**src/rtl/spi_bist_pkg.sv**
```systemverilog
// Shared types for the SPI memory BIST: sequencer states, failure-kind encodings
// and the address-keyed data pattern written and later expected back.
package spi_bist_pkg;

    typedef enum logic [2:0] {
        ST_IDLE,
        ST_WR_ISSUE,
        ST_WR_WAIT,
        ST_GAP,
        ST_RD_ISSUE,
        ST_RD_WAIT,
        ST_FINISH
    } bist_state_t;

    typedef enum logic [1:0] {
        FK_NONE     = 2'b00,
        FK_MISMATCH = 2'b01,
        FK_ERROR    = 2'b10,
        FK_TIMEOUT  = 2'b11
    } fail_kind_t;

    function automatic logic [7:0] pattern(input logic [7:0] addr, input logic [7:0] seed);
        return addr ^ seed;
    endfunction

endpackage

```
**src/rtl/spi_mem_bist.sv**
```systemverilog
// Write-then-read-compare self-test sweep over an address range of the SPI memory
// path, acting as the requester on the subsystem's host command interface.
module spi_mem_bist
    import spi_bist_pkg::*;
#(
    parameter logic [7:0] ADDR_FIRST = 8'h00,
    parameter logic [7:0] ADDR_LAST  = 8'h1F,
    parameter logic [7:0] SEED       = 8'hA5,
    parameter int         TIMEOUT    = 1023
) (
    input  logic       clk,
    input  logic       reset,
    input  logic       start,
    output logic       wr,
    output logic [7:0] addr,
    output logic [7:0] data_in,
    input  logic [7:0] data_out,
    input  logic       done,
    input  logic       error,
    output logic       busy,
    output logic       pass,
    output logic       fail,
    output logic [7:0] fail_addr,
    output logic [7:0] fail_exp,
    output logic [7:0] fail_got,
    output logic [1:0] fail_kind
);

    localparam int TW = $clog2(TIMEOUT + 1);

    bist_state_t state;
    logic        rd_phase;
    logic [TW-1:0] tmo_cnt;
    fail_kind_t  hit_kind;
    logic [7:0]  hit_got;

    // The addr output doubles as the sweep counter, so it only moves when a new command is issued.
    always_comb begin
        hit_kind = FK_NONE;
        hit_got  = 8'h00;
        if (state == ST_WR_WAIT || state == ST_RD_WAIT) begin
            if (done) begin
                if (error) begin
                    hit_kind = FK_ERROR;
                    hit_got  = data_out;
                end else if (state == ST_RD_WAIT && data_out != pattern(addr, SEED)) begin
                    hit_kind = FK_MISMATCH;
                    hit_got  = data_out;
                end
            end else if (tmo_cnt == TW'(TIMEOUT - 1)) begin
                hit_kind = FK_TIMEOUT;
            end
        end
    end

    always_ff @(posedge clk or negedge reset) begin
        if (!reset) begin
            state     <= ST_IDLE;
            rd_phase  <= 1'b0;
            tmo_cnt   <= '0;
            wr        <= 1'b0;
            addr      <= 8'h00;
            data_in   <= 8'h00;
            busy      <= 1'b0;
            pass      <= 1'b0;
            fail      <= 1'b0;
            fail_addr <= 8'h00;
            fail_exp  <= 8'h00;
            fail_got  <= 8'h00;
            fail_kind <= FK_NONE;
        end else begin
            case (state)
                ST_IDLE: begin
                    if (start) begin
                        pass      <= 1'b0;
                        fail      <= 1'b0;
                        fail_addr <= 8'h00;
                        fail_exp  <= 8'h00;
                        fail_got  <= 8'h00;
                        fail_kind <= FK_NONE;
                        tmo_cnt   <= '0;
                        busy      <= 1'b1;
                        rd_phase  <= 1'b0;
                        wr        <= 1'b1;
                        addr      <= ADDR_FIRST;
                        data_in   <= pattern(ADDR_FIRST, SEED);
                        state     <= ST_WR_ISSUE;
                    end
                end
                ST_WR_ISSUE: begin
                    tmo_cnt <= '0;
                    state   <= ST_WR_WAIT;
                end
                ST_RD_ISSUE: begin
                    tmo_cnt <= '0;
                    state   <= ST_RD_WAIT;
                end
                ST_WR_WAIT, ST_RD_WAIT: begin
                    // Only the first failure of a run is captured; the sweep keeps going.
                    if (hit_kind != FK_NONE && !fail) begin
                        fail      <= 1'b1;
                        fail_addr <= addr;
                        fail_exp  <= pattern(addr, SEED);
                        fail_got  <= hit_got;
                        fail_kind <= hit_kind;
                    end
                    if (done || hit_kind == FK_TIMEOUT) begin
                        state <= ST_GAP;
                    end else begin
                        tmo_cnt <= tmo_cnt + 1'b1;
                    end
                end
                ST_GAP: begin
                    if (addr != ADDR_LAST) begin
                        addr    <= addr + 8'd1;
                        data_in <= rd_phase ? 8'h00 : pattern(addr + 8'd1, SEED);
                        state   <= rd_phase ? ST_RD_ISSUE : ST_WR_ISSUE;
                    end else if (!rd_phase) begin
                        rd_phase <= 1'b1;
                        wr       <= 1'b0;
                        addr     <= ADDR_FIRST;
                        data_in  <= 8'h00;
                        state    <= ST_RD_ISSUE;
                    end else begin
                        state <= ST_FINISH;
                    end
                end
                ST_FINISH: begin
                    pass  <= !fail;
                    busy  <= 1'b0;
                    state <= ST_IDLE;
                end
                default: state <= ST_IDLE;
            endcase
        end
    end

endmodule
```
**config.mk**
```make
export PLATFORM = ihp-sg13g2
export DESIGN_NAME = spi_mem_bist
export DESIGN_NICKNAME = d
export VERILOG_FILES = /design/src/rtl/spi_bist_pkg.sv /design/src/rtl/spi_mem_bist.sv
export SDC_FILE = /design/constraint.sdc
export NUM_CORES = 1
export LEC_CHECK = 0
export ABC_AREA = 1
export BUFFER_PORTS_ARGS = -buffer_cell sg13g2_buf_2
export CAP_MARGIN = 10
export CORE_MARGIN = 20
export CORE_UTILIZATION = 30
export CTS_CLUSTER_SIZE = 8
export DETAILED_ROUTE_END_ITERATION = 8
export PLACE_DENSITY = 0.47
export SYNTH_ARGS = -nofsm -noshare
export SYNTH_HDL_FRONTEND = slang
export SYNTH_SLANG_ARGS = --single-unit
```
**constraint.sdc**
```tcl
create_clock -name clk -period 1.67 [get_ports clk]
set_input_delay 0.167 -clock clk [delete_from_list [all_inputs] [get_ports clk]]
set_output_delay 0.167 -clock clk [all_outputs]
set_load 0.03 [all_outputs]
```
==> results.md, run 1 <==
- Post-CTS setup repair buffer count: 0
- Well-tap cell count: 0
- Final Hold Viols: 0
- Slew Limit Fails: 0
- WL final: 10.8 mm
- Clk_skew: 0.00477 ns
- Via/cell ratio: 5.55
- Post-CTS sizing: 0
- # DRC: 0
- Routed via count: 2401
- Worst path depth: 11
- Outcome: finished, final reports clean
- Max-cap violations: 0
- DP Worst Slack: 0.225 ns
- Gpl congestion: 0.484
- Core footprint: 16800 sq um
- DRT Pass-1 Iters: 4
- Largest net degree at the start of global routing: 9
- Crit path top cell by count: nor2_2
- R2r worst-path depth: 11
- Number of port buffers: 58
- Unrepaired setup endpoints after global routing: no
- Antenna violations before repair: 0
- Vias in the first global route: 2582
- Largest delay share family, worst path: simple AND/OR/NAND/NOR gates
- Setup-failing EPs final: 0
- Crit path time final: 1.46 ns
- Slowest cell delay on critical path: 0.26 ns
- Worst slew pin tran: 0.310 ns
- Critical Path Sink Type: register
- Tightest Hold Check Type: in -> async
- Cell Chain, Critical Path: nand2_1, nor2_2, inv_2, nor3_2, inv_2, nor2_2, nor2_2, inv_4, buf_1, nand2_1, o21ai_1
- Die Wd: 171 um
- CP Max Fanout: 8
- Total global routing overflow: 0
- Slowest CP cell: dfrbpq_1
- Mapped Nets: 363
- Drt wl/cell: 24.9 um
- Ys flop type: dfrbpq_1
- Nets@finish: 448
- Number of max-fanout violations in the final report: 0
- Clk buf depth: 2
- Final Power: 4480 uW
- Synthesized flop and latch total: 56
- FP Rows: 34
- Final ANT Viol Nets: 0
- Worst Setup SP: state[0]$_DFFE_PN0P_
- Mapped Area: 5190 sq um
- CTS sink cnt: 56
- CTS root buf: buf_4
- Post-Synthesis Cells: 350
- Fmax: 0.683 GHz
- Setup crit start kind: register
- WP buf/inv: 4
- Placed Cells incl. Taps: 424
- Reg-to-reg startpoint: state[0]$_DFFE_PN0P_
- Post-route setup TNS: 0 ns
- Final std cells w/o fill: 433
- Layout area overhead: 14.0%
- Total global-route track usage: 5.09%
- CTS Hold Bufs: 0
- DR iter-0 viols: 75
- # fillers: 1144
- R2r endpoint: data_in[7]$_DFFE_PN0P_
- Synth top area share: 52.9%
- Cell Pwr Density: 757 nW/um^2
- H-tree levels: 3
- Hold_ws: 0.147 ns
- Critical Path AT: 1.57 ns
- N_diodes: 0
- Final period util: 87.7%
- Final setup margin: 0.206 ns
- Worst vdd ir: 5220 uV
- Slew Limit Headroom: 87.6%
- CTS buffer count: 9
- Leakage Power: 0.697 uW
- Post-synth top area cell: dfrbpq_1
- IO Count: 59
- Netlist cell types: 23
- Insertion delay to the later sink of the worst-skew pair: 0.24 ns
- Top post-synthesis cells by count: nand2_1 (81), dfrbpq_1 (56), inv_1 (44)
- Clk slew on worst S/H paths: 0.05 ns
- Synth Area per Inst: 14.8 sq um
- Global-route wire length before repair: 16.4 mm
- Post-synthesis sequential area ratio: 52.9%
- Most frequent cell after synthesis: nand2_1
- TritonCTS clock tree: built
- Top cells by area, synth: dfrbpq_1 (53%), nand2_1 (11%), nand3_1 (5.8%)
- Critical path data required time: 1.78 ns
- Post-DP HPWL: 8.76 mm
- Reg2Reg Setup Slack: 0.21 ns
- Die Y: 171 um
- Ys Warns: 1
- Share of layout cells above drive strength 1: 20.3%
- Crit Path Category: reg -> reg
- CP Capture Point: data_in[7]$_DFFE_PN0P_
- Starting Density: 30.8%
- Die ar.: 29400 sq um
-- layout by cell type, fill, tap and decap left out --
cell	count
buf_4	9
a21oi_1	22
nor2b_1	2
nand3_1	33
xor2_1	4
a22oi_1	1
buf_1	26
dfrbpq_1	56
nand2_2	5
nor2_2	4
nand2_1	81
inv_4	2
inv_1	44
nand4_1	3
nor3_1	7
o21ai_1	23
nor3_2	4
nand2b_1	4
buf_2	59
xnor2_1	5
inv_2	5
a21o_1	4
nor2_1	30
-- stage by stage --
stage | instance area, sq um | util (%)
global route | 5910 | 35.1
detailed placement | 5780 | 34.3
finish | 5910 | 35.1
floorplan | 5190 | -
global placement | 5780 | 34.3
CTS | 5910 | 35.1
-- cell families after synthesis --
family | Yosys count | synth area share, %
flops | 56 | 52.9
xor+xnor | 9 | 2.52
buf+inv | 62 | 8.18
simple gates | 173 | 27.4
compound gates | 50 | 9.06
-- worst min-delay path by stage --
stage / startpoint / to / slack [ns] / cells after the start
final: reset / pass$_DFFE_PN0P_ / 0.15 / 1
after global routing: reset / pass$_DFFE_PN0P_ / 0.13 / 1
after CTS: reset / pass$_DFFE_PN0P_ / 0.14 / 1
after detailed placement: tmo_cnt[9]$_DFFE_PN0P_ / tmo_cnt[9]$_DFFE_PN0P_ / 0.28 / 2
after global placement: tmo_cnt[9]$_DFFE_PN0P_ / tmo_cnt[9]$_DFFE_PN0P_ / 0.27 / 2
after floorplan: reset / addr[0]$_DFFE_PN0P_ / 0.26 / 0
-- per-layer routing --
| layer | track usage, % | routed length, um | up-vias | part of all wire, % |
|---|---|---|---|---|
| Metal1 | - | - | 1318 | - |
| Metal2 | 12.1 | 5570 | 1071 | 52 |
| Metal3 | 8.63 | 5210 | 12 | 48 |
| Metal4 | 0 | 18 | 0 | 0.17 |
| Metal5 | 0 | 0 | - | 0 |
-- cell type report --
class                      count  area, sq um  share of cell area (%)
sequential                    56         2740                    46.4
clock buffer                   9          131                    2.21
multi-input combinational    232         2020                    34.1
timing repair buffer          85          724                    12.2
inverter                      51          298                    5.03
-- where the power goes --
| group | switching (uW) | total (uW) | internal (uW) |
|---|---|---|---|
| Sequential | 185 | 2510 | 2330 |
| Clock | 274 | 474 | 199 |
| Combinational | 1000 | 1490 | 488 |
| Total | 1460 | 4480 | 3020 |
-- flip-flops by register name, summed over array words and instances, names as in the netlist --
register,count
busy,1
fail_kind,2
fail,1
fail_exp,4
wr,1
addr,8
pass,1
data_in,8
rd_phase,1
fail_got,8
tmo_cnt,10
fail_addr,8
state,3
No activity file was read; power rests on OpenSTA's default activity.
==> run 2: changes to the inputs <==
Settings changed: SKIP_LAST_GASP set to 1.
Clock period 1.67 ns to 1.4 ns, I/O delays scaled along.
==> results.md, run 2 (same netlist as run 1, synthesis figures left out) <==
- Outcome: finished, final reports clean
- FP Rows: 34 (unchanged)
- Post-DP HPWL: 8.96 mm (+2.4%)
- Final ANT Viol Nets: 0 (unchanged)
- WL final: 11.1 mm (+2.5%)
- Nets@finish: 462 (+3.1%)
- Setup-failing EPs final: 0 (unchanged)
- Via/cell ratio: 5.52 (-0.43%)
- Total global routing overflow: 0 (unchanged)
- CTS root buf: buf_4
- Max-cap violations: 0 (unchanged)
- Clk buf depth: 2 (unchanged)
- # fillers: 1119 (-2.2%)
- DR iter-0 viols: 62 (-17%)
- Placed Cells incl. Taps: 434 (+2.4%)
- Worst slew pin tran: 0.308 ns (-0.00181 ns)
- Total global-route track usage: 5.22% (+0.13 points)
- Gpl congestion: 0.485 (+0.23%)
- Share of layout cells above drive strength 1: 22.4% (+2.0 points)
- Final period util: 93.3% (+5.6 points)
- Insertion delay to the later sink of the worst-skew pair: 0.24 ns (about the same)
- TritonCTS clock tree: built
- H-tree levels: 3 (unchanged)
- Starting Density: 30.8% (unchanged)
- Tightest Hold Check Type: in -> async
- Critical path data required time: 1.51 ns (-0.27 ns)
- Vias in the first global route: 2636 (+2.1%)
- CP Max Fanout: 4 (-4)
- Number of port buffers: 58 (unchanged)
- Well-tap cell count: 0 (unchanged)
- Final setup margin: 0.0942 ns (-0.112 ns)
- Reg-to-reg startpoint: addr[1]$_DFFE_PN0P_
- Number of max-fanout violations in the final report: 0 (unchanged)
- CTS buffer count: 9 (unchanged)
- Final Hold Viols: 0 (unchanged)
- Routed via count: 2468 (+2.8%)
- Worst Setup SP: addr[1]$_DFFE_PN0P_
- Final Core Density: 36.2% (+1.1 points)
- # DRC: 0 (unchanged)
- Crit Path Category: reg -> reg
- Clk_skew: 0.00630 ns (+0.00152 ns)
- Leakage Power: 0.692 uW (-0.74%)
- Fmax: 0.766 GHz (+12%)
- Reg2Reg Setup Slack: 0.09 ns (-0.11 ns)
- CTS sink cnt: 56 (unchanged)
- DRT Pass-1 Iters: 4 (unchanged)
- Setup crit start kind: register
- Die Wd: 171 um (unchanged)
- Global-route wire length before repair: 17.0 mm (+3.7%)
- Clk slew on worst S/H paths: 0.05 ns (about the same)
- Critical Path Sink Type: register
- Largest register FFs: 10 (unchanged)
- Slew Limit Headroom: 87.7% (about the same)
- Core footprint: 16800 sq um (unchanged)
- Largest net degree at the start of global routing: 9 (unchanged)
- Cell Pwr Density: 901 nW/um^2 (+19%)
- Drt wl/cell: 24.8 um (-0.68%)
- Antenna violations before repair: 0 (unchanged)
- Final std cells w/o fill: 447 (+3.2%)
- Critical Path AT: 1.42 ns (-0.15 ns)
- Reg with most FFs: tmo_cnt
- Die Y: 171 um (unchanged)
- Worst vdd ir: 5560 uV (+6.5%)
- Most frequent cells in the layout: nand2_1 (81), buf_2 (64), dfrbpq_1 (56)
- Slew Limit Fails: 0 (unchanged)
- Layout area overhead: 17.5%
- DP Worst Slack: 0.0759 ns (-0.149 ns)
- Die ar.: 29400 sq um (unchanged)
- Crit path time final: 1.31 ns (-0.158 ns)
- IO Count: 59 (unchanged)
- Unrepaired setup endpoints after global routing: yes
- Leading cell type in the layout, fill and taps excluded: nand2_1
- N_diodes: 0 (unchanged)
-- run 2: cell count changes in the layout (fill, tap and decap cells not counted), sizes merged --
| cell | change |
|---|---|
| buf | +14 |
-- run 2: metrics by stage --
| stage | setup TNS, ns | total power, uW | instance area, sq um | hold slack [ns] |
|---|---|---|---|---|
| floorplan | 0 | 4210 | 5190 | 0.237 |
| global placement | 0 | 4950 | 5920 | 0.273 |
| detailed placement | 0 | 4940 | 5920 | 0.280 |
| CTS | 0 | 5510 | 6050 | 0.139 |
| global route | -0.0465 | 5820 | 6090 | 0.143 |
| finish | 0 | 5490 | 6090 | 0.148 |
-- run 2: routing by layer --
layer | wire length, um | vias up | track usage (%)
Metal5 | 0 | - | 0
Metal4 | 174 | 0 | 0.0157
Metal3 | 5240 | 26 | 8.63
Metal2 | 5660 | 1097 | 12.7
Metal1 | - | 1345 | -
-- run 2: final timing paths --
check                                     endpoint  depth (start not counted)
hold / removal                    busy$_DFFE_PN0P_                          1
min in group clk           fail_got[7]$_DFFE_PN0P_                          5
hold reg to reg             tmo_cnt[9]$_DFFE_PN0P_                          2
max in group asynchronous           wr$_DFFE_PN0P_                          3
setup / recovery               addr[0]$_DFFE_PN0P_                         10
setup reg to reg               addr[0]$_DFFE_PN0P_                         10
-- run 2: final cells by class --
cell class | count | area (sq um) | share of cell area, %
clock buffers | 9 | 131 | 2.14
inverters | 51 | 299 | 4.91
multi-input cells | 232 | 2030 | 33.3
flip-flops and latches | 56 | 2740 | 45.0
repair buffers | 99 | 891 | 14.6
-- run 2: report_power, final --
part	total [uW]	switching (uW)	internal, uW
clock	567	329	237
sequential	2990	207	2780
combinational	1940	1260	680
total	5490	1790	3700
-- run 2: what timing repair did --
| action | in CTS | in global routing |
|---|---|---|
| resized for setup | 0 | 3 |
| endpoints found under the setup margin | 0 | 26 |
| setup buffers | 0 | 4 |
| hold buffers | 0 | 0 |
-- run 2: worst max-delay path: stages, from the launching register on --
cell and delay, ns:
dfrbpq_1 0.22, nand2_2 0.08, inv_2 0.05, nand4_1 0.19, nor3_2 0.14, inv_2 0.06, nor2_2 0.08, nor2_2 0.09
buf_1 0.09, buf_1 0.09, o21ai_1 0.09
==> run 3: changes to the inputs <==
==> constraint.sdc (replaced) <==
create_clock -name clk -period 1.4 [get_ports clk]
set_input_delay 0.07 -clock clk [delete_from_list [all_inputs] [get_ports clk]]
set_output_delay 0.07 -clock clk [all_outputs]
set_load 0.01 [all_outputs]
==> results.md, run 3 (same netlist as run 1, synthesis figures left out) <==
- Outcome: finished, final reports clean
- Die ar.: 29400 sq um (unchanged)
- Final Hold Viols: 0 (unchanged)
- Number of max-fanout violations in the final report: 0 (unchanged)
- Final period util: 91.7% (-1.6 points)
- Total global routing overflow: 0 (unchanged)
- Starting Density: 30.8% (unchanged)
- Final ANT Viol Nets: 0 (unchanged)
- Nets@finish: 464 (+0.43%)
- Crit path time final: 1.28 ns (-0.0226 ns)
- Largest register FFs: 10 (unchanged)
- Switch share: 29.0% (-3.7 points)
- Clk_skew: 0.00515 ns (-0.00115 ns)
- Die Y: 171 um (unchanged)
- Largest delay share family, worst path: simple AND/OR/NAND/NOR gates
- H-tree levels: 3 (unchanged)
- Cell Pwr Density: 851 nW/um^2 (-5.6%)
- Cell Chain, Critical Path: inv_4, nor3_2, nor2_2, nor3_2, a21oi_1, nand2_1, nand2_2, buf_8, buf_4, nand3_1, nand2_1
- Metal4 wire length: 127 um (-27%)
- Total global-route track usage: 5.31% (+0.092 points)
- DR iter-0 viols: 61 (-1.6%)
- Metal3 wire length: 5.29 mm (+0.95%)
- Metal2 wire length: 5.55 mm (-1.9%)
- Reg-to-reg startpoint: state[2]$_DFFE_PN0P_
- Worst vdd ir: 7940 uV (+43%)
- Int Pwr: 3690 uW (-0.11%)
- Routed via count: 2476 (+0.32%)
- FP Rows: 34 (unchanged)
- Sw Pwr: 1510 uW (-16%)
- Worst Setup SP: state[2]$_DFFE_PN0P_
- TritonCTS clock tree: built
- Insertion delay to the later sink of the worst-skew pair: 0.24 ns (about the same)
- Setup crit start kind: register
- Slew Limit Fails: 0 (unchanged)
- Post-DP HPWL: 8.87 mm (-1.1%)
- Most frequent cells in the layout: nand2_1 (81), buf_2 (65), dfrbpq_1 (55)
- Die Wd: 171 um (unchanged)
- Gpl congestion: 0.485 (about the same)
- Top Layer Used: Metal4
- Share of layout cells above drive strength 1: 22.5% (+0.12 points)
- Reg with most FFs: tmo_cnt
- Global-route wire length before repair: 17.2 mm (+1.1%)
- CTS sink cnt: 56 (unchanged)
- Critical path data required time: 1.53 ns (+0.02 ns)
- CTS root buf: buf_4
- # DRC: 0 (unchanged)
- Sequential power share: 57.4% (+3.0 points)
- Final std cells w/o fill: 449 (+0.45%)
- Slowest CP cell: dfrbpq_1
- Antenna violations before repair: 0 (unchanged)
- Setup-failing EPs final: 0 (unchanged)
- CTS buffer count: 9 (unchanged)
- Clock power share: 11.0% (+0.7 points)
- DRT Pass-1 Iters: 4 (unchanged)
- Drt wl/cell: 24.4 um (-1.4%)
- Clk buf depth: 2 (unchanged)
- Clk slew on worst S/H paths: 0.05 ns (about the same)
- # fillers: 1143 (+2.1%)
- Core footprint: 16800 sq um (unchanged)
- Worst slew pin tran: 0.291 ns (-0.0168 ns)
- Well-tap cell count: 0 (unchanged)
- WL final: 11.0 mm (-0.94%)
- Largest net degree at the start of global routing: 9 (unchanged)
- Critical Path Sink Type: register
- Combinational power share: 31.5% (-3.8 points)
- Placed Cells incl. Taps: 433 (-0.23%)
- Vias in the first global route: 2699 (+2.4%)
- Leakage Power: 0.687 uW (-0.70%)
- CP Max Fanout: 8 (+4)
- Via/cell ratio: 5.51 (-0.12%)
- Max-cap violations: 0 (unchanged)
- Post-route setup TNS: 0 ns (unchanged)
- WP buf/inv: 3 (-1)
- IO Count: 59 (unchanged)
- Fmax: 0.779 GHz (+1.8%)
- Number of port buffers: 58 (unchanged)
- Crit Path Category: reg -> reg
- Tightest Hold Check Type: in -> reg
- Unrepaired setup endpoints after global routing: no
- Slowest cell delay on critical path: 0.26 ns (+0.04 ns)
- Slew Limit Headroom: 88.4% (+0.67 points)
- Critical Path AT: 1.41 ns (about the same)
- Layout area overhead: 17.8%
- N_diodes: 0 (unchanged)
- HP Start: data_out[2]
- Leading cell type in the layout, fill and taps excluded: nand2_1
[run 3: cell type report]
| type | count | area (sq um) | area share (%) |
|---|---|---|---|
| repair buffers | 101 | 907 | 14.8 |
| inverters | 51 | 298 | 4.87 |
| clock buffers | 9 | 131 | 2.14 |
| multi-input cells | 232 | 2030 | 33.2 |
| flip-flops and latches | 56 | 2750 | 44.9 |
[run 3: tightest hold or removal path, stage by stage]
cell     delay [ns]
buf_2          0.07
inv_1          0.03
a21oi_1        0.03
nand2_1        0.04
nand2_1        0.04
[run 3: layer usage]
layer / vias to the layer above / track usage (%)
Metal5: - / 0
Metal4: 0 / 0
Metal3: 25 / 9.03
Metal2: 1095 / 12.6
Metal1: 1356 / -
[run 3: timing repair]
action,in CTS,in global routing
setup buffers,0,7
resized for setup,0,4
hold buffers,0,0
hold endpoints to repair,0,0
setup endpoints to repair,0,33
[run 3: worst paths after layout]
kind,endpoint,slack (ns),cells after the start
min,fail_got[2]$_DFFE_PN0P_,0.07,5
min reg2reg,tmo_cnt[9]$_DFFE_PN0P_,0.29,2
max,fail_got[3]$_DFFE_PN0P_,0.12,11
max in group asynchronous,fail_exp[5]$_DFFE_PN0P_,0.85,3
max reg2reg,fail_got[3]$_DFFE_PN0P_,0.12,11
min in group asynchronous,tmo_cnt[7]$_DFFE_PN0P_,0.09,1
[run 3: stage by stage]
step,setup slack [ns],hold slack (ns),total power [uW],utilization (%),cell area (sq um)
final,0.117,0.0710,5200,36.3,6110
after global routing,0.00641,0.0538,5560,36.3,6110
after CTS,0.0627,0.0541,5220,35.9,6040
after detailed placement,0.0816,0.275,4650,35.1,5910
after global placement,0.133,0.272,4660,35.1,5910
after floorplan,0.212,0.167,3920,-,5190
[run 3: power groups by stage]
stage | combinational [uW] | clock [uW] | sequential, uW
after detailed placement | 1630 | 0 | 3020
after CTS | 1640 | 592 | 2990
final | 1640 | 573 | 2990
after global placement | 1640 | 0 | 3020
after global routing | 1880 | 657 | 3030
after floorplan | 852 | 0 | 3070
